==> config.mk <==
export PLATFORM = ihp-sg13g2
export DESIGN_NAME = fpu_fma_dispatch_flat
export DESIGN_NICKNAME = d
export VERILOG_FILES = /design/src/rtl/fpu_pkg.sv /design/src/rtl/fpu_fma_dispatch_if.sv /design/src/rtl/fpu_pair_fifo.sv /design/src/rtl/fpu_fma_dispatch.sv /design/src/flat_wrapper.sv
export SDC_FILE = /design/constraint.sdc
export NUM_CORES = 1
export LEC_CHECK = 0
export ABC_AREA = 1
export BUFFER_PORTS_ARGS = -buffer_cell sg13g2_buf_2
export CORE_ASPECT_RATIO = 1.25
export CORE_MARGIN = 20
export CORE_UTILIZATION = 50
export DETAILED_ROUTE_END_ITERATION = 8
export HOLD_SLACK_MARGIN = 0.06
export PLACE_DENSITY_LB_ADDON = 0.3
export SETUP_SLACK_MARGIN = 0.15
export SYNTH_ARGS = -nofsm -noshare
export SYNTH_HDL_FRONTEND = slang
export SYNTH_SLANG_ARGS = --single-unit
==> constraint.sdc <==
create_clock -name clk -period 5 [get_ports clk]
set_input_delay 0.75 -clock clk [delete_from_list [all_inputs] [get_ports clk]]
set_output_delay 0.75 -clock clk [all_outputs]
set_load 0.03 [all_outputs]
==> src/rtl/fpu_pkg.sv <==
// -----------------------------------------------------------------------------
// fpu_pkg
// Shared definitions for the FMA operand dispatcher:
//   FP               - operand width in bits (single-precision layout)
//   DEPTH_DEFAULT    - default depth of the operand-pair FIFO
//   float_sp         - single-precision field view of an operand
//   dispatch_state_e - dispatcher FSM state encoding (2 bits)
//   pair_a/pair_b    - helpers that split a packed {A,B} FIFO word
// -----------------------------------------------------------------------------
package fpu_pkg;

  localparam int FP            = 32;
  localparam int DEPTH_DEFAULT = 4;

  typedef struct packed {
    logic        sign;
    logic [7:0]  exp;
    logic [22:0] mant;
  } float_sp;

  typedef enum logic [1:0] {
    IDLE = 2'd0,
    SEND = 2'd1,
    WAIT = 2'd2
  } dispatch_state_e;

  // A occupies the upper half of the FIFO word, B the lower half.
  function automatic logic [FP-1:0] pair_a(input logic [2*FP-1:0] pair);
    return pair[2*FP-1:FP];
  endfunction

  function automatic logic [FP-1:0] pair_b(input logic [2*FP-1:0] pair);
    return pair[FP-1:0];
  endfunction

endpackage

==> src/rtl/fpu_fma_dispatch_if.sv <==
// -----------------------------------------------------------------------------
// fpu_fma_dispatch_if
// Bundles every non-clock/reset signal of the dispatcher.
//   Producer side : op_valid_in, op_ready_out, op_a_in, op_b_in
//   FMA channel 0 : float_0_out, float_0_req_out, float_0_busy_in
//   FMA channel 1 : float_1_out, float_1_req_out, float_1_busy_in
//   FMA status    : fma_busy_in, ready_answer_in, overflow_in, underflow_in
//   Observability : issued_count_out, exception_out, state_out
// Modports:
//   slave  - the dispatcher (consumes operands, drives the FMA channels)
//   master - the environment (producer + FMA)
// -----------------------------------------------------------------------------
interface fpu_fma_dispatch_if #(
  parameter int FP = fpu_pkg::FP
);
  import fpu_pkg::*;

  logic            op_valid_in;
  logic            op_ready_out;
  logic [FP-1:0]   op_a_in;
  logic [FP-1:0]   op_b_in;

  logic [FP-1:0]   float_0_out;
  logic            float_0_req_out;
  logic            float_0_busy_in;
  logic [FP-1:0]   float_1_out;
  logic            float_1_req_out;
  logic            float_1_busy_in;

  logic            fma_busy_in;
  logic            ready_answer_in;
  logic            overflow_in;
  logic            underflow_in;

  logic [7:0]      issued_count_out;
  logic            exception_out;
  dispatch_state_e state_out;

  modport slave (
    input  op_valid_in, op_a_in, op_b_in,
    input  float_0_busy_in, float_1_busy_in,
    input  fma_busy_in, ready_answer_in, overflow_in, underflow_in,
    output op_ready_out,
    output float_0_out, float_0_req_out, float_1_out, float_1_req_out,
    output issued_count_out, exception_out, state_out
  );

  modport master (
    output op_valid_in, op_a_in, op_b_in,
    output float_0_busy_in, float_1_busy_in,
    output fma_busy_in, ready_answer_in, overflow_in, underflow_in,
    input  op_ready_out,
    input  float_0_out, float_0_req_out, float_1_out, float_1_req_out,
    input  issued_count_out, exception_out, state_out
  );

endinterface

==> src/rtl/fpu_pair_fifo.sv <==
// -----------------------------------------------------------------------------
// fpu_pair_fifo
// Synchronous FIFO holding packed {A,B} operand pairs.
//   clk, rst  - clock, asynchronous active-high reset (empties the FIFO)
//   push_i    - write data_i (ignored when full)
//   pop_i     - drop the head entry (ignored when empty)
//   data_i    - W-bit entry to write
//   full_o    - DEPTH entries held
//   empty_o   - no entries held
//   head_o    - oldest entry (only meaningful when !empty_o)
// DEPTH must be a power of two so the pointers wrap naturally.
// -----------------------------------------------------------------------------
module fpu_pair_fifo #(
  parameter int W     = 64,
  parameter int DEPTH = 4
) (
  input  logic         clk,
  input  logic         rst,
  input  logic         push_i,
  input  logic         pop_i,
  input  logic [W-1:0] data_i,
  output logic         full_o,
  output logic         empty_o,
  output logic [W-1:0] head_o
);

  localparam int AW = (DEPTH > 1) ? $clog2(DEPTH) : 1;
  localparam int CW = AW + 1;

  logic [W-1:0]  mem_q [DEPTH];
  logic [AW-1:0] wr_q, wr_d;
  logic [AW-1:0] rd_q, rd_d;
  logic [CW-1:0] cnt_q, cnt_d;
  logic          push_ok, pop_ok;

  assign full_o  = (cnt_q == CW'(DEPTH));
  assign empty_o = (cnt_q == '0);
  assign head_o  = mem_q[rd_q];

  assign push_ok = push_i && !full_o;
  assign pop_ok  = pop_i && !empty_o;

  always_comb begin
    wr_d  = wr_q;
    rd_d  = rd_q;
    cnt_d = cnt_q;
    if (push_ok) wr_d = wr_q + AW'(1);
    if (pop_ok)  rd_d = rd_q + AW'(1);
    // Simultaneous push and pop leaves the occupancy unchanged.
    unique case ({push_ok, pop_ok})
      2'b10:   cnt_d = cnt_q + CW'(1);
      2'b01:   cnt_d = cnt_q - CW'(1);
      default: cnt_d = cnt_q;
    endcase
  end

  // Storage is not reset: reset only clears the pointers, which discards
  // whatever the array still holds.
  always_ff @(posedge clk) begin
    if (push_ok) mem_q[wr_q] <= data_i;
  end

  always_ff @(posedge clk or posedge rst) begin
    if (rst) begin
      wr_q  <= '0;
      rd_q  <= '0;
      cnt_q <= '0;
    end else begin
      wr_q  <= wr_d;
      rd_q  <= rd_d;
      cnt_q <= cnt_d;
    end
  end

endmodule

==> src/rtl/fpu_fma_dispatch.sv <==
// -----------------------------------------------------------------------------
// fpu_fma_dispatch
// Buffers {A,B} operand pairs from a valid/ready producer and hands them to an
// FMA over two independent req/busy channels (channel 0 = A, channel 1 = B),
// then waits for the FMA's ready_answer pulse before dispatching the next pair.
//   clk - clock, all state changes on its rising edge
//   rst - asynchronous active-high reset
//   bus - fpu_fma_dispatch_if.slave: producer handshake, FMA channels,
//         FMA status, and the issued-count / sticky-exception / state outputs
// FSM: IDLE -> SEND (FIFO non-empty and FMA not busy)
//      SEND -> WAIT (both channels transferred; head popped on that edge)
//      WAIT -> IDLE (ready_answer_in; count and exception updated)
// -----------------------------------------------------------------------------
module fpu_fma_dispatch #(
  parameter int FP    = fpu_pkg::FP,
  parameter int DEPTH = fpu_pkg::DEPTH_DEFAULT
) (
  input  logic                clk,
  input  logic                rst,
  fpu_fma_dispatch_if.slave   bus
);
  import fpu_pkg::*;

  localparam int PW = 2 * FP;

  logic          fifo_push, fifo_pop, fifo_full, fifo_empty;
  logic [PW-1:0] fifo_head;

  dispatch_state_e state_q;
  logic            req0_q, req1_q;
  logic            sent0_q, sent1_q;
  logic [FP-1:0]   float0_q, float1_q;
  logic [7:0]      cnt_q, cnt_d;
  logic            exc_q, exc_d;

  logic xfer0, xfer1, done0, done1, start;

  // No bypass: a pair offered while full simply waits for a pop.
  assign fifo_push        = bus.op_valid_in && !fifo_full;
  assign bus.op_ready_out = !fifo_full;

  fpu_pair_fifo #(
    .W     (PW),
    .DEPTH (DEPTH)
  ) u_fifo (
    .clk     (clk),
    .rst     (rst),
    .push_i  (fifo_push),
    .pop_i   (fifo_pop),
    .data_i  ({bus.op_a_in, bus.op_b_in}),
    .full_o  (fifo_full),
    .empty_o (fifo_empty),
    .head_o  (fifo_head)
  );

  // A channel is finished once it has transferred earlier (sent flag) or is
  // transferring on this edge; SEND ends when both are finished, which also
  // covers both channels completing on the same edge.
  assign xfer0    = req0_q && !bus.float_0_busy_in;
  assign xfer1    = req1_q && !bus.float_1_busy_in;
  assign done0    = sent0_q || xfer0;
  assign done1    = sent1_q || xfer1;
  assign start    = (state_q == IDLE) && !fifo_empty && !bus.fma_busy_in;
  assign fifo_pop = (state_q == SEND) && done0 && done1;

  // Issued count wraps 255 -> 0; the exception flag is sticky until reset.
  always_comb begin
    cnt_d = cnt_q + 8'd1;
    exc_d = exc_q || bus.overflow_in || bus.underflow_in;
  end

  always_ff @(posedge clk or posedge rst) begin
    if (rst) begin
      state_q  <= IDLE;
      req0_q   <= 1'b0;
      req1_q   <= 1'b0;
      sent0_q  <= 1'b0;
      sent1_q  <= 1'b0;
      float0_q <= '0;
      float1_q <= '0;
      cnt_q    <= '0;
      exc_q    <= 1'b0;
    end else begin
      unique case (state_q)
        IDLE: begin
          if (start) begin
            state_q  <= SEND;
            req0_q   <= 1'b1;
            req1_q   <= 1'b1;
            sent0_q  <= 1'b0;
            sent1_q  <= 1'b0;
            // Operands are latched here so they stay stable for all of SEND.
            float0_q <= pair_a(fifo_head);
            float1_q <= pair_b(fifo_head);
          end
        end
        SEND: begin
          if (done0 && done1) begin
            state_q <= WAIT;
            req0_q  <= 1'b0;
            req1_q  <= 1'b0;
            sent0_q <= 1'b0;
            sent1_q <= 1'b0;
          end else begin
            if (xfer0) begin
              req0_q  <= 1'b0;
              sent0_q <= 1'b1;
            end
            if (xfer1) begin
              req1_q  <= 1'b0;
              sent1_q <= 1'b1;
            end
          end
        end
        WAIT: begin
          if (bus.ready_answer_in) begin
            state_q <= IDLE;
            cnt_q   <= cnt_d;
            exc_q   <= exc_d;
          end
        end
        default: begin
          state_q <= IDLE;
          req0_q  <= 1'b0;
          req1_q  <= 1'b0;
          sent0_q <= 1'b0;
          sent1_q <= 1'b0;
        end
      endcase
    end
  end

  assign bus.float_0_out      = float0_q;
  assign bus.float_1_out      = float1_q;
  assign bus.float_0_req_out  = req0_q;
  assign bus.float_1_req_out  = req1_q;
  assign bus.issued_count_out = cnt_q;
  assign bus.exception_out    = exc_q;
  assign bus.state_out        = state_q;

endmodule

==> src/flat_wrapper.sv <==
// flat-port wrapper written by rule: the top's interface ports become plain ports
module fpu_fma_dispatch_flat import fpu_pkg::*;
#(
  parameter int FP    = fpu_pkg::FP,
  parameter int DEPTH = fpu_pkg::DEPTH_DEFAULT
)
  (clk, rst, bus_op_valid_in, bus_op_a_in, bus_op_b_in, bus_float_0_busy_in, bus_float_1_busy_in, bus_fma_busy_in, bus_ready_answer_in, bus_overflow_in, bus_underflow_in, bus_op_ready_out, bus_float_0_out, bus_float_0_req_out, bus_float_1_out, bus_float_1_req_out, bus_issued_count_out, bus_exception_out, bus_state_out);
  fpu_fma_dispatch_if #(.FP(FP)) bus_i ();
  input  logic clk;
  input  logic rst;
  input wire logic [$bits(bus_i.op_valid_in)-1:0] bus_op_valid_in;
  input wire logic [$bits(bus_i.op_a_in)-1:0] bus_op_a_in;
  input wire logic [$bits(bus_i.op_b_in)-1:0] bus_op_b_in;
  input wire logic [$bits(bus_i.float_0_busy_in)-1:0] bus_float_0_busy_in;
  input wire logic [$bits(bus_i.float_1_busy_in)-1:0] bus_float_1_busy_in;
  input wire logic [$bits(bus_i.fma_busy_in)-1:0] bus_fma_busy_in;
  input wire logic [$bits(bus_i.ready_answer_in)-1:0] bus_ready_answer_in;
  input wire logic [$bits(bus_i.overflow_in)-1:0] bus_overflow_in;
  input wire logic [$bits(bus_i.underflow_in)-1:0] bus_underflow_in;
  output wire logic [$bits(bus_i.op_ready_out)-1:0] bus_op_ready_out;
  output wire logic [$bits(bus_i.float_0_out)-1:0] bus_float_0_out;
  output wire logic [$bits(bus_i.float_0_req_out)-1:0] bus_float_0_req_out;
  output wire logic [$bits(bus_i.float_1_out)-1:0] bus_float_1_out;
  output wire logic [$bits(bus_i.float_1_req_out)-1:0] bus_float_1_req_out;
  output wire logic [$bits(bus_i.issued_count_out)-1:0] bus_issued_count_out;
  output wire logic [$bits(bus_i.exception_out)-1:0] bus_exception_out;
  output wire logic [$bits(bus_i.state_out)-1:0] bus_state_out;
  assign bus_i.op_valid_in = bus_op_valid_in;
  assign bus_i.op_a_in = bus_op_a_in;
  assign bus_i.op_b_in = bus_op_b_in;
  assign bus_i.float_0_busy_in = bus_float_0_busy_in;
  assign bus_i.float_1_busy_in = bus_float_1_busy_in;
  assign bus_i.fma_busy_in = bus_fma_busy_in;
  assign bus_i.ready_answer_in = bus_ready_answer_in;
  assign bus_i.overflow_in = bus_overflow_in;
  assign bus_i.underflow_in = bus_underflow_in;
  assign bus_op_ready_out = bus_i.op_ready_out;
  assign bus_float_0_out = bus_i.float_0_out;
  assign bus_float_0_req_out = bus_i.float_0_req_out;
  assign bus_float_1_out = bus_i.float_1_out;
  assign bus_float_1_req_out = bus_i.float_1_req_out;
  assign bus_issued_count_out = bus_i.issued_count_out;
  assign bus_exception_out = bus_i.exception_out;
  assign bus_state_out = bus_i.state_out;
  fpu_fma_dispatch #(.FP(FP), .DEPTH(DEPTH)) u_core (.clk(clk), .rst(rst), .bus(bus_i));
endmodule
Word level (Yosys, flattened, before mapping) --
Memories as Yosys holds them, arrays and structs flattened. A register that Yosys moved wholly into a read port is not among the register bits. Cells that the tools add are included.
Cells by class: reductions and logical operators 27, equality and inequality tests 10, muxes and demuxes 21, bitwise gates (word level) 1, $add $sub $neg 5
Operators with widths (count):
- 1-bit two-way mux | 12
- 1-bit one-hot mux with 3 select lines | 4
- 1-bit logical AND | 10
- 3-bit AND reduction | 3
- 8-bit by 1-bit adder with 8-bit output (second input constant) | 1
- 2-bit two-way mux | 3
- 3-bit by 2-bit != test with 1-bit output (second input constant) | 2
- 2-bit one-hot mux with 3 select lines | 1
- 3-bit one-hot mux with 2 select lines | 1
- 1-bit logical NOT | 5
- 2-bit by 1-bit adder with 2-bit output (second input constant) | 2
- 2-bit by 1-bit equality test with 1-bit output (second input constant) | 2
- 2-bit equality test (second input constant) | 2
- 1-bit logical OR | 4
- 2-bit != test (second input constant) | 2
- 2-bit AND reduction | 2
- 3-bit by 1-bit adder with 3-bit output (second input constant) | 1
- 3-bit equality test (second input constant) | 1
- 3-bit logical NOT | 1
- 3-bit by 1-bit subtractor with 3-bit output (second input constant) | 1
- 2-bit logical NOT | 1
- 2-bit by 1-bit != test with 1-bit output (second input constant) | 1
- 2-bit nonzero test | 1
- 1-bit NOT | 1
Storage, ports and cells: word-level logic and storage cells 75, bits of input ports 73, output and inout port bits 78, RAM bits 256, register bits after elaboration 22, memories kept 1
Memories:
- u_core.u_fifo.mem_q | depth 4, width 64, rd ports 1, clocked after Yosys merged registers in 1, write ports 1, RTL line fpu_pair_fifo.sv:30 | logic [W-1:0] mem_q [DEPTH];

Longest topological paths before layout --
Gate-level depths: netlist (run 1).
depth after elaboration 8, mapped depth 10, depth with buffers taken out 9

Hierarchy --
From an unflattened synthesis (run 1), not the netlist that was laid out.
Second synthesis, totals: cells, all modules 1520, area total of the unflattened synthesis 28438.3 um^2
By module, submodules not included:
- fpu_pair_fifo | sequential area each 12884.1 um^2, area an instance 22612.3 um^2, instances 1, cells an instance 1303
- fpu_fma_dispatch | sequential area each 3870.1 um^2, area an instance 5826.0 um^2, instances 1, cells an instance 217

Least setup slack after synthesis (run 1) --
No wires, ideal clock.
path kind input port to flip-flop, from input bus_op_valid_in, to memory u_core.u_fifo.mem_q[1][10], cell stages on the path 7, data required time 4.874 ns, path slack 3.582 ns, buffers on the path 3, arrival 1.291 ns, library setup time 0.126 ns, cells stage by stage nand2_2 > inv_4 > nand3_1 > buf_4 > buf_16 > buf_8 > o21ai_1
On the way: word-level cells in the longest chain between the ends 4
Ends and longest elaborated chain:
- start: declaration | RTL line flat_wrapper.sv:11 | input wire logic [$bits(bus_i.op_valid_in)-1:0] bus_op_valid_in;
- 1-bit logical AND | RTL line fpu_fma_dispatch.sv:39 | assign fifo_push = bus.op_valid_in && !fifo_full;
- 1-bit logical AND | RTL line fpu_pair_fifo.sv:40 | assign push_ok = push_i && !full_o;
- 1-bit two-way mux | RTL line fpu_pair_fifo.sv:60 | if (push_ok) mem_q[wr_q] <= data_i;
- 1-bit two-way mux (implied by the code) | RTL line fpu_pair_fifo.sv:60
- end: declaration | RTL line fpu_pair_fifo.sv:30
Every way passes these cells.

Final worst setup path (run 1) --
from input bus_op_valid_in, to memory u_core.u_fifo.mem_q[1][58]
Same word-level chain as after synthesis.

==> results of run 1 <==
==> cell usage in the layout, fill, tap and decap left out <==
cell,instances
nand4_1,1
nand3_1,11
inv_2,3
buf_2,150
nand3b_1,1
nor2_2,2
o21ai_1,453
buf_16,48
mux2_1,64
tiehi,256
xnor2_1,8
nor2b_1,4
a21oi_1,72
nand2_2,61
inv_1,147
nor2_1,73
nor3_2,2
nand2b_1,2
dfrbpq_1,342
nand2_1,224
inv_4,1
xor2_1,2
buf_8,9
buf_1,166
==> cell families (layout without fill, tap and decap cells) <==
kind of cell	Yosys count	in the layout	synth area share
other	1	256	0.000249
flip-flops	342	342	0.575
AO/OA/AOI/OAI	525	525	0.163
XOR/XNOR	10	10	0.00498
AND/OR/NAND/NOR	381	381	0.105
multiplexers	64	64	0.0398
buffers and inverters	261	524	0.112
==> registers in the layout, summed over array words and instances (netlist names) <==
signal	flops
u_core.bus.exception_out	1
u_core.bus.float_0_out	32
u_core.bus.float_0_req_out	1
u_core.bus.float_1_out	32
u_core.bus.float_1_req_out	1
u_core.bus.issued_count_out	8
u_core.bus.state_out	2
u_core.sent0_q	1
u_core.sent1_q	1
u_core.u_fifo.cnt_q	3
u_core.u_fifo.mem_q	256
u_core.u_fifo.rd_q	2
u_core.u_fifo.wr_q	2
==> power breakdown <==
group	switching, uW	internal, uW
Combinational	1670	1040
Sequential	454	5450
Clock	785	1520
Total	2910	8010
==> cell type report <==
type	count	share of cell area
clock buffer	57	0.0713
multi-input combinational	980	0.272
timing repair buffer	316	0.0765
clock inverter	1	0.000217
sequential	342	0.500
tie	256	0.0554
inverter	150	0.0246
==> worst max-delay path, delay by kind of cell <==
family          cells  cell delay (ns)
simple gates        2             0.36
buf+inv             7             1.01
compound gates      1             0.12
==> path summary, 6_finish.rpt <==
kind | slack, ns | end | start
worst min register to register | 0.28 | u_core.u_fifo.rd_q[1] | u_core.u_fifo.rd_q[1]
min in group asynchronous | 0.83 | u_core.bus.float_1_out[29] | rst
worst max-delay path | 2.97 | u_core.u_fifo.mem_q[1][58] | bus_op_valid_in
worst max register to register | 3.06 | u_core.u_fifo.mem_q[1][58] | u_core.u_fifo.cnt_q[0]
max in group asynchronous | 3.14 | u_core.bus.state_out[0] | rst
worst min-delay path | 0.28 | u_core.u_fifo.rd_q[1] | u_core.u_fifo.rd_q[1]
==> routing by layer <==
| layer | track usage | vias up |
|---|---|---|
| Metal1 | - | 6272 |
| Metal2 | 0.203 | 5183 |
| Metal3 | 0.122 | 147 |
| Metal4 | 0.000324 | 4 |
| Metal5 | 0 | - |
==> through the flow <==
step / hold slack [ns] / setup WS, ns
after floorplan: 0.260 / 2.55
after global placement: 0.269 / 2.69
after detailed placement: 0.278 / 2.66
after CTS: 0.280 / 3.00
after global routing: 0.297 / 2.83
final: 0.279 / 2.97
==> flow_summary_export.csv, run 1 <==
group,metric,value,unit
clock_tree,cts_hold_buf,0,
sta,fin_setup_tns,0,ns
global_routing,antenna_found_initial,0,
placement,dp_cells,2044,
sta,slew_violations,0,
sta,setup_violations,0,
worst_setup_path,path_max_fanout,8,
worst_setup_path,cp_common_cell,"buf_1",
yosys,synth_area_leader_cell,"dfrbpq_1",
yosys,ys_top_cells_by_count,"o21ai_1 (453), dfrbpq_1 (342), nand2_1 (224)",
yosys,syn_area_per_cell,18.4,sq um
global_routing,track_usage,0.0792,
routing,first_pass_iters,4,
yosys,ys_seq_elements,342,
die,rows,70,
sta,post-route-period-util,0.407,
layout,n_fill_cell,3029,
routing,wl_metal3,20.6,mm
layout,final_core_util,0.588,
clock_tree,cts.path.max_buffers,3,
die,start_util,0.511,
layout,ff_latch_area,16800,sq um
worst_setup_path,cp_data_required_time,5.19,ns
clock_tree,cts_sinks,342,
clock_tree,cts_tree,"built",
routing,vias,11600,
global_routing,grt_pass1_vias,11800,
yosys,syn_area,29200,sq um
pwr,power.leakage,1.67,uW
clock_tree,clk_pin_slew,0.03,ns
global_routing,gr-total-overflow,0,
routing,top_layer,"Metal5",
global_routing,grt_first_pass_wirelength,76.1,mm
routing,wire_per_inst,23.3,um
yosys,yosysUniqueCellTypes,25,
layout,multiInputGateArea,9120,sq um
clock_tree,post_cts_resized,0,
clock_tree,cts_htree_levels,3,
min_path,worstHoldPathType,"reg -> reg",
sta,rsz0062_at_grt,"no",
sta,drv_fanout,0,
clock_tree,cts_root_buf,"buf_8",
die,core_area,57000,sq um
yosys,synth_flop_cell,"dfrbpq_1",
yosys,synth_seq_area_share,0.575,
routing,via_per_inst,5.52,
sta,max-slew-margin-rel,0.818,
yosys,synth_cells,1584,
min_path,min_delay_path_depth,1,
layout,n_antenna_cell,0,
outcome,status,"finished clean",
sta,skew,0.00972,ns
worst_setup_path,worstSetupPathType,"in -> reg",
worst_setup_path,crit_path_start_kind,"input port",
sta,worstMarginPinSlew,0.456,ns
routing,drt-initial-drc-count,469,
layout,fin_cells,2102,
sta,fmax,492,MHz
routing,routed_wl,49.0,mm
layout,nets,2171,
die,dieArea,79300,sq um
clock_tree,clock_latency,0.32,ns
yosys,yosys_warnings,1,
pwr,power,10900,uW
pwr,vdd_drop_max,0.00986,V
die,die_w,256,um
placement,io_buffers,150,
job,cap_violations,0,
routing,wl_metal4,807,um
layout,syn_to_final_growth,15.0,%
clock_tree,cts_made_buffers,52,
yosys,synth_most_common_cell,"o21ai_1",
die,top_level_ports,151,
worst_setup_path,critPathArrivalTime,2.22,ns
die,dieHeight,310,um
placement,place_congestion,0.502,
yosys,synth_area_leaders,"dfrbpq_1 (57%), o21ai_1 (14%), nand2_1 (5.6%)",
die,nWellTaps,0,
worst_setup_path,cp_cell_sequence,"buf_2 -> nand2_2 -> inv_4 -> nand3_1 -> buf_1 -> buf_1 -> buf_1 -> buf_1 -> buf_1 -> o21ai_1",
placement,dp_hpwl,37.9,mm
layout,stdcell_area,33500,sq um
layout,drive_above_1_share,0.131,
sta,fin_crit,2.03,ns
worst_setup_path,ff2ff_path_depth,12,
worst_setup_path,cpPeakStageDelay,0.23,ns
routing,wl_metal2,27.6,mm
placement,placed_cell_area,31100,sq um
clock_tree,postCtsSetupRepairBufs,0,
worst_setup_path,cp-end-kind,"register",
sta,finalHoldViolCount,0,
routing,postRouteAntennaNets,0,
yosys,netlist.area_leader.share,0.575,
pwr,powerDensity,326,nW/um^2
routing,drc,0,
global_routing,grt_start_max_net_pins,9,
worst_setup_path,slowest_stage,"nand3_1",
Power figures use the tool's default switching activity.
==> inputs of run 2 (changes only) <==
==> constraint.sdc (replaced) <==
create_clock -name clk -period 2.1 [get_ports clk]
set_input_delay 0.315 -clock clk [delete_from_list [all_inputs] [get_ports clk]]
set_output_delay 0.315 -clock clk [all_outputs]
set_load 0.03 [all_outputs]
==> run 2 against run 1 <==
Effect of this change:
- sequential power grew 140%
- combinational power grew 140%
- global-route usage rose by 0.27 points
- clock skew rose by 0.00058 ns
- setup slack lost 2.4 ns
- register-to-register slack worse by 2.5 ns
- hold slack lost 0.082 ns
- core utilization grew 0.33 points
- wire length is 2.0% higher
- critical path type is now reg -> reg
==> flow_summary_export.csv, run 2 (synthesized netlist as in run 1, its figures left out) <==
group,metric,value,unit
routing,routed_wl,50.0,mm
pwr,powerDensity,774,nW/um^2
pwr,vdd_drop_max,0.0211,V
routing,wl_metal3,21.9,mm
job,cap_violations,0,
worst_setup_path,endpoint,"u_core.bus.float_1_out[20]",
die,start_util,0.511,
clock_tree,cts_root_buf,"buf_8",
sta,worstMarginPinSlew,0.360,ns
layout,n_antenna_cell,0,
pwr,power,26100,uW
layout,syn_to_final_growth,15.6,%
layout,largest_reg_flops,256,
worst_setup_path,r2r_start,"u_core.u_fifo.cnt_q[0]",
layout,final_cell_mix,"o21ai_1 (453), dfrbpq_1 (342), tiehi (256), nand2_1 (224), buf_1 (173)",
placement,place_congestion,0.507,
clock_tree,cts_htree_levels,3,
sta,holdWs,0.196,ns
sta,fmax,666,MHz
worst_setup_path,critPathArrivalTime,1.71,ns
outcome,status,"finished clean",
clock_tree,clock_latency,0.33,ns
worst_setup_path,crit_path_start_kind,"register",
placement,dp_hpwl,39.2,mm
placement,io_buffers,150,
clock_tree,clk_pin_slew,0.03,ns
routing,wl_metal4,810,um
worst_setup_path,path_max_fanout,8,
die,nWellTaps,0,
sta,fin_setup_tns,0,ns
sta,fin_crit,1.50,ns
worst_setup_path,worstSetupPathType,"reg -> reg",
die,die_w,256,um
clock_tree,cts_hold_buf,0,
worst_setup_path,ff2ff_path_depth,6,
clock_tree,cts_made_buffers,52,
global_routing,grt_pass1_vias,12000,
layout,n_fill_cell,3041,
sta,max-slew-margin-rel,0.856,
routing,via_per_inst,5.53,
pwr,power.leakage,1.66,uW
worst_setup_path,r2r-end,"u_core.bus.float_1_out[20]",
clock_tree,postCtsSetupRepairBufs,0,
routing,wire_per_inst,23.6,um
clock_tree,post_cts_resized,0,
sta,setup_violations,0,
worst_setup_path,cp_data_required_time,2.31,ns
sta,slew_violations,0,
layout,final_core_util,0.591,
sta,drv_fanout,0,
layout,nets,2192,
routing,first_pass_iters,4,
sta,post-route-period-util,0.715,
clock_tree,cts_tree,"built",
routing,vias,11700,
layout,stdcell_area,33700,sq um
placement,placed_cell_area,31300,sq um
layout,multiInputGateArea,9120,sq um
routing,drt-initial-drc-count,430,
layout,regMostFlops,"u_core.u_fifo.mem_q",
die,top_level_ports,151,
layout,drive_above_1_share,0.137,
die,core_area,57000,sq um
global_routing,track_usage,0.0819,
layout,final_common_cell,"o21ai_1",
global_routing,grt_start_max_net_pins,9,
sta,skew,0.0103,ns
min_path,worstHoldPathType,"in -> reg",
die,rows,70,
sta,rsz0062_at_grt,"no",
global_routing,grt_first_pass_wirelength,78.6,mm
global_routing,antenna_found_initial,0,
clock_tree,cts.path.max_buffers,3,
clock_tree,cts_sinks,342,
global_routing,gr-total-overflow,0,
sta,finalHoldViolCount,0,
worst_setup_path,cp-end-kind,"register",
die,dieHeight,310,um
layout,ff_latch_area,16800,sq um
worst_setup_path,crit_start,"u_core.u_fifo.cnt_q[0]",
die,dieArea,79300,sq um
routing,postRouteAntennaNets,0,
routing,drc,0,
routing,wl_metal2,27.4,mm
worst_setup_path,ff2ff_setup_slack,0.60,ns
[run 2: cell types whose count changed in the layout (fill, tap and decap cells not counted), sizes merged]
cell	before	now
buf	373	394
[run 2: metal layers]
metal / part of all wire / GRT usage
Metal3: 0.44 / 0.130
Metal4: 0.016 / 0.0000540
Metal2: 0.55 / 0.205
Metal5: 0 / 0
[run 2: power breakdown]
group	switching, uW	internal (uW)	total, uW
combinational	4000	2540	6530
sequential	1080	13000	14000
clock	1890	3620	5510
total	6970	19100	26100
[run 2: how the worst min path moves through the flow]
| stage | start | to | slack (ns) | cells after the start |
|---|---|---|---|---|
| after global placement | u_core.bus.issued_count_out[7] | u_core.bus.issued_count_out[7] | 0.27 | 1 |
| after floorplan | u_core.u_fifo.rd_q[1] | u_core.u_fifo.rd_q[1] | 0.26 | 1 |
| after global routing | bus_underflow_in | u_core.bus.exception_out | 0.17 | 3 |
| final | bus_underflow_in | u_core.bus.exception_out | 0.20 | 3 |
| after CTS | bus_underflow_in | u_core.bus.exception_out | 0.17 | 3 |
| after detailed placement | u_core.bus.issued_count_out[7] | u_core.bus.issued_count_out[7] | 0.27 | 1 |
[run 2: cell type report]
class / count / area share
Timing Repair Buffer: 337 / 0.0817
Sequential cell: 342 / 0.497
Clock inverter: 1 / 0.000215
Clock buffer: 57 / 0.0709
Tie cell: 256 / 0.0551
Inverter: 150 / 0.0245
Multi-Input combinational cell: 980 / 0.271
[run 2: worst max-delay path, cell delays in order, from the launching register on]
cell      delay [ns]
dfrbpq_1        0.21
nor2_2          0.08
nand2_1         0.07
nand4_1         0.30
buf_1           0.30
buf_1           0.24
mux2_1          0.18
[run 2: per-stage QoR]
step	setup WS (ns)	instances
6_report	0.599	2123
5_1_grt	0.463	2123
4_1_cts	0.575	2123
3_5_place_dp	0.513	2065
3_3_place_gp	0.528	2065
2_1_floorplan	0.827	1839
==> inputs of run 3 (changes only) <==
==> constraint.sdc (replaced) <==
create_clock -name clk -period 1.27 [get_ports clk]
set_input_delay 0.1905 -clock clk [delete_from_list [all_inputs] [get_ports clk]]
set_output_delay 0.1905 -clock clk [all_outputs]
set_load 0.03 [all_outputs]
==> run 3 against run 2 <==
Effect of this change:
- register-to-register slack lost 0.45 ns
- hold slack lost 0.096 ns
- first-iteration DRC count grew 0.93%
- fmax grew 34%
- sequential cell count is the same
- final cell count grew 1.6%
- setup slack lost 0.45 ns
- via count shrank 0.16%
- critical endpoint is now u_core.u_fifo.mem_q[0][36]
- largest power group unchanged
==> flow_summary_export.csv, run 3 (synthesized netlist as in run 1, its figures left out) <==
group,metric,value,unit
sta,drv_fanout,0,
sta,fin_setup_tns,0,ns
worst_setup_path,critPathArrivalTime,1.31,ns
layout,final_cell_mix,"o21ai_1 (453), dfrbpq_1 (338), tiehi (256), nand2_1 (223), buf_2 (209)",
global_routing,grt_start_max_net_pins,9,
routing,routed_wl,51.0,mm
worst_setup_path,crit_path_start_kind,"register",
global_routing,grt_pass1_vias,12200,
layout,n_antenna_cell,0,
sta,worstMarginPinSlew,0.236,ns
min_path,worstHoldPathType,"in -> reg",
routing,wire_per_inst,23.7,um
routing,first_pass_iters,4,
clock_tree,clk_pin_slew,0.03,ns
layout,final_common_cell,"o21ai_1",
worst_setup_path,cp_data_required_time,1.45,ns
placement,io_buffers,150,
sta,skew,0.00658,ns
die,dieHeight,310,um
job,cap_violations,0,
routing,via_per_inst,5.43,
clock_tree,cts_htree_levels,3,
pwr,vdd_drop_max,0.0330,V
layout,nets,2225,
layout,drive_above_1_share,0.204,
die,start_util,0.511,
layout,largest_reg_flops,256,
die,dieArea,79300,sq um
sta,holdWs,0.101,ns
global_routing,grt_first_pass_wirelength,79.4,mm
clock_tree,cts_sinks,342,
clock_tree,cts.path.max_buffers,3,
routing,drc,0,
pwr,powerDensity,1260,nW/um^2
layout,n_fill_cell,2860,
routing,vias,11700,
die,rows,70,
placement,place_congestion,0.503,
die,top_level_ports,151,
global_routing,gr-total-overflow,0,
clock_tree,clock_latency,0.32,ns
sta,fin_crit,1.12,ns
die,core_area,57000,sq um
outcome,status,"finished clean",
sta,setup_violations,0,
placement,dp_hpwl,39.4,mm
worst_setup_path,cp-end-kind,"register",
sta,rsz0062_at_grt,"yes",
die,nWellTaps,0,
global_routing,antenna_found_initial,0,
sta,slew_violations,0,
placement,post-place-ws,0.0386,ns
sta,finalHoldViolCount,0,
global_routing,track_usage,0.0828,
clock_tree,cts_root_buf,"buf_8",
clock_tree,cts_made_buffers,52,
worst_setup_path,path_max_fanout,8,
pwr,power.leakage,1.61,uW
sta,fin_ws,0.148,ns
die,die_w,256,um
layout,syn_to_final_growth,21.4,%
clock_tree,cts_tree,"built",
sta,max-slew-margin-rel,0.906,
sta,fmax,891,MHz
sta,post-route-period-util,0.883,
routing,drt-initial-drc-count,434,
worst_setup_path,worstSetupPathType,"reg -> reg",
layout,regMostFlops,"u_core.u_fifo.mem_q",
routing,postRouteAntennaNets,0,
==> run 3: final timing paths <==
path                                                   to  cells past startpoint                      startpoint  slack [ns]
min                            u_core.u_fifo.mem_q[1][33]                      3                  bus_op_a_in[1]        0.10
max                            u_core.u_fifo.mem_q[0][36]                      9          u_core.u_fifo.cnt_q[1]        0.15
min in group asynchronous      u_core.bus.float_0_out[22]                      2                             rst        0.13
min reg2reg                u_core.bus.issued_count_out[7]                      1  u_core.bus.issued_count_out[7]        0.28
max in group asynchronous      u_core.bus.float_1_out[20]                      4                             rst        0.74
max reg2reg                    u_core.u_fifo.mem_q[0][36]                      9          u_core.u_fifo.cnt_q[1]        0.15
==> run 3: layout make-up <==
type / count / area [sq um] / share of cell area
clock inverters: 1 / 7.26 / 0.000205
tie cells: 256 / 1860 / 0.0525
multi-input cells: 980 / 9120 / 0.258
flip-flops and latches: 342 / 16800 / 0.474
repair buffers: 370 / 4400 / 0.124
inverters: 150 / 836 / 0.0236
clock buffers: 57 / 2390 / 0.0675
==> run 3: stage by stage <==
stage          utilization  instance area [sq um]  total power [uW]  std cells
3_5_place_dp         0.562                  32000             34900       2083
2_1_floorplan            -                  31000             32000       1839
5_1_grt              0.620                  35400             46900       2156
3_3_place_gp         0.562                  32000             34500       2083
6_report             0.620                  35400             44700       2156
4_1_cts              0.607                  34600             44200       2146
==> run 3: repair_timing <==
item | in CTS | in global routing
setup endpoints to repair | 215 | 261
resized for setup | 39 | 120
hold buffers | 2 | 0
hold endpoints to repair | 1 | 0
pin swaps | 2 | 21
setup buffers | 3 | 10
==> run 3: critical path: stages, from the launching register on <==
cell and delay (ns):
dfrbpq_2 0.19, nor2_2 0.09, nand2_2 0.07, nand2_2 0.05, inv_4 0.04, nand3_1 0.07, buf_4 0.13, buf_1 0.19
nand2_1 0.09, o21ai_1 0.05
==> run 3: metal layers <==
metal / routed length, um / vias to the layer above / part of all wire / track usage
Metal4: 752 / 0 / 0.015 / 0
Metal1: - / 6378 / - / -
Metal2: 29100 / 5195 / 0.57 / 0.214
Metal3: 21200 / 143 / 0.42 / 0.126
Metal5: 0 / - / 0 / 0
==> run 3: report_power, final <==
part / switching (uW) / internal (uW)
combinational: 6810 / 5560
sequential: 1810 / 21500
clock: 3080 / 5980
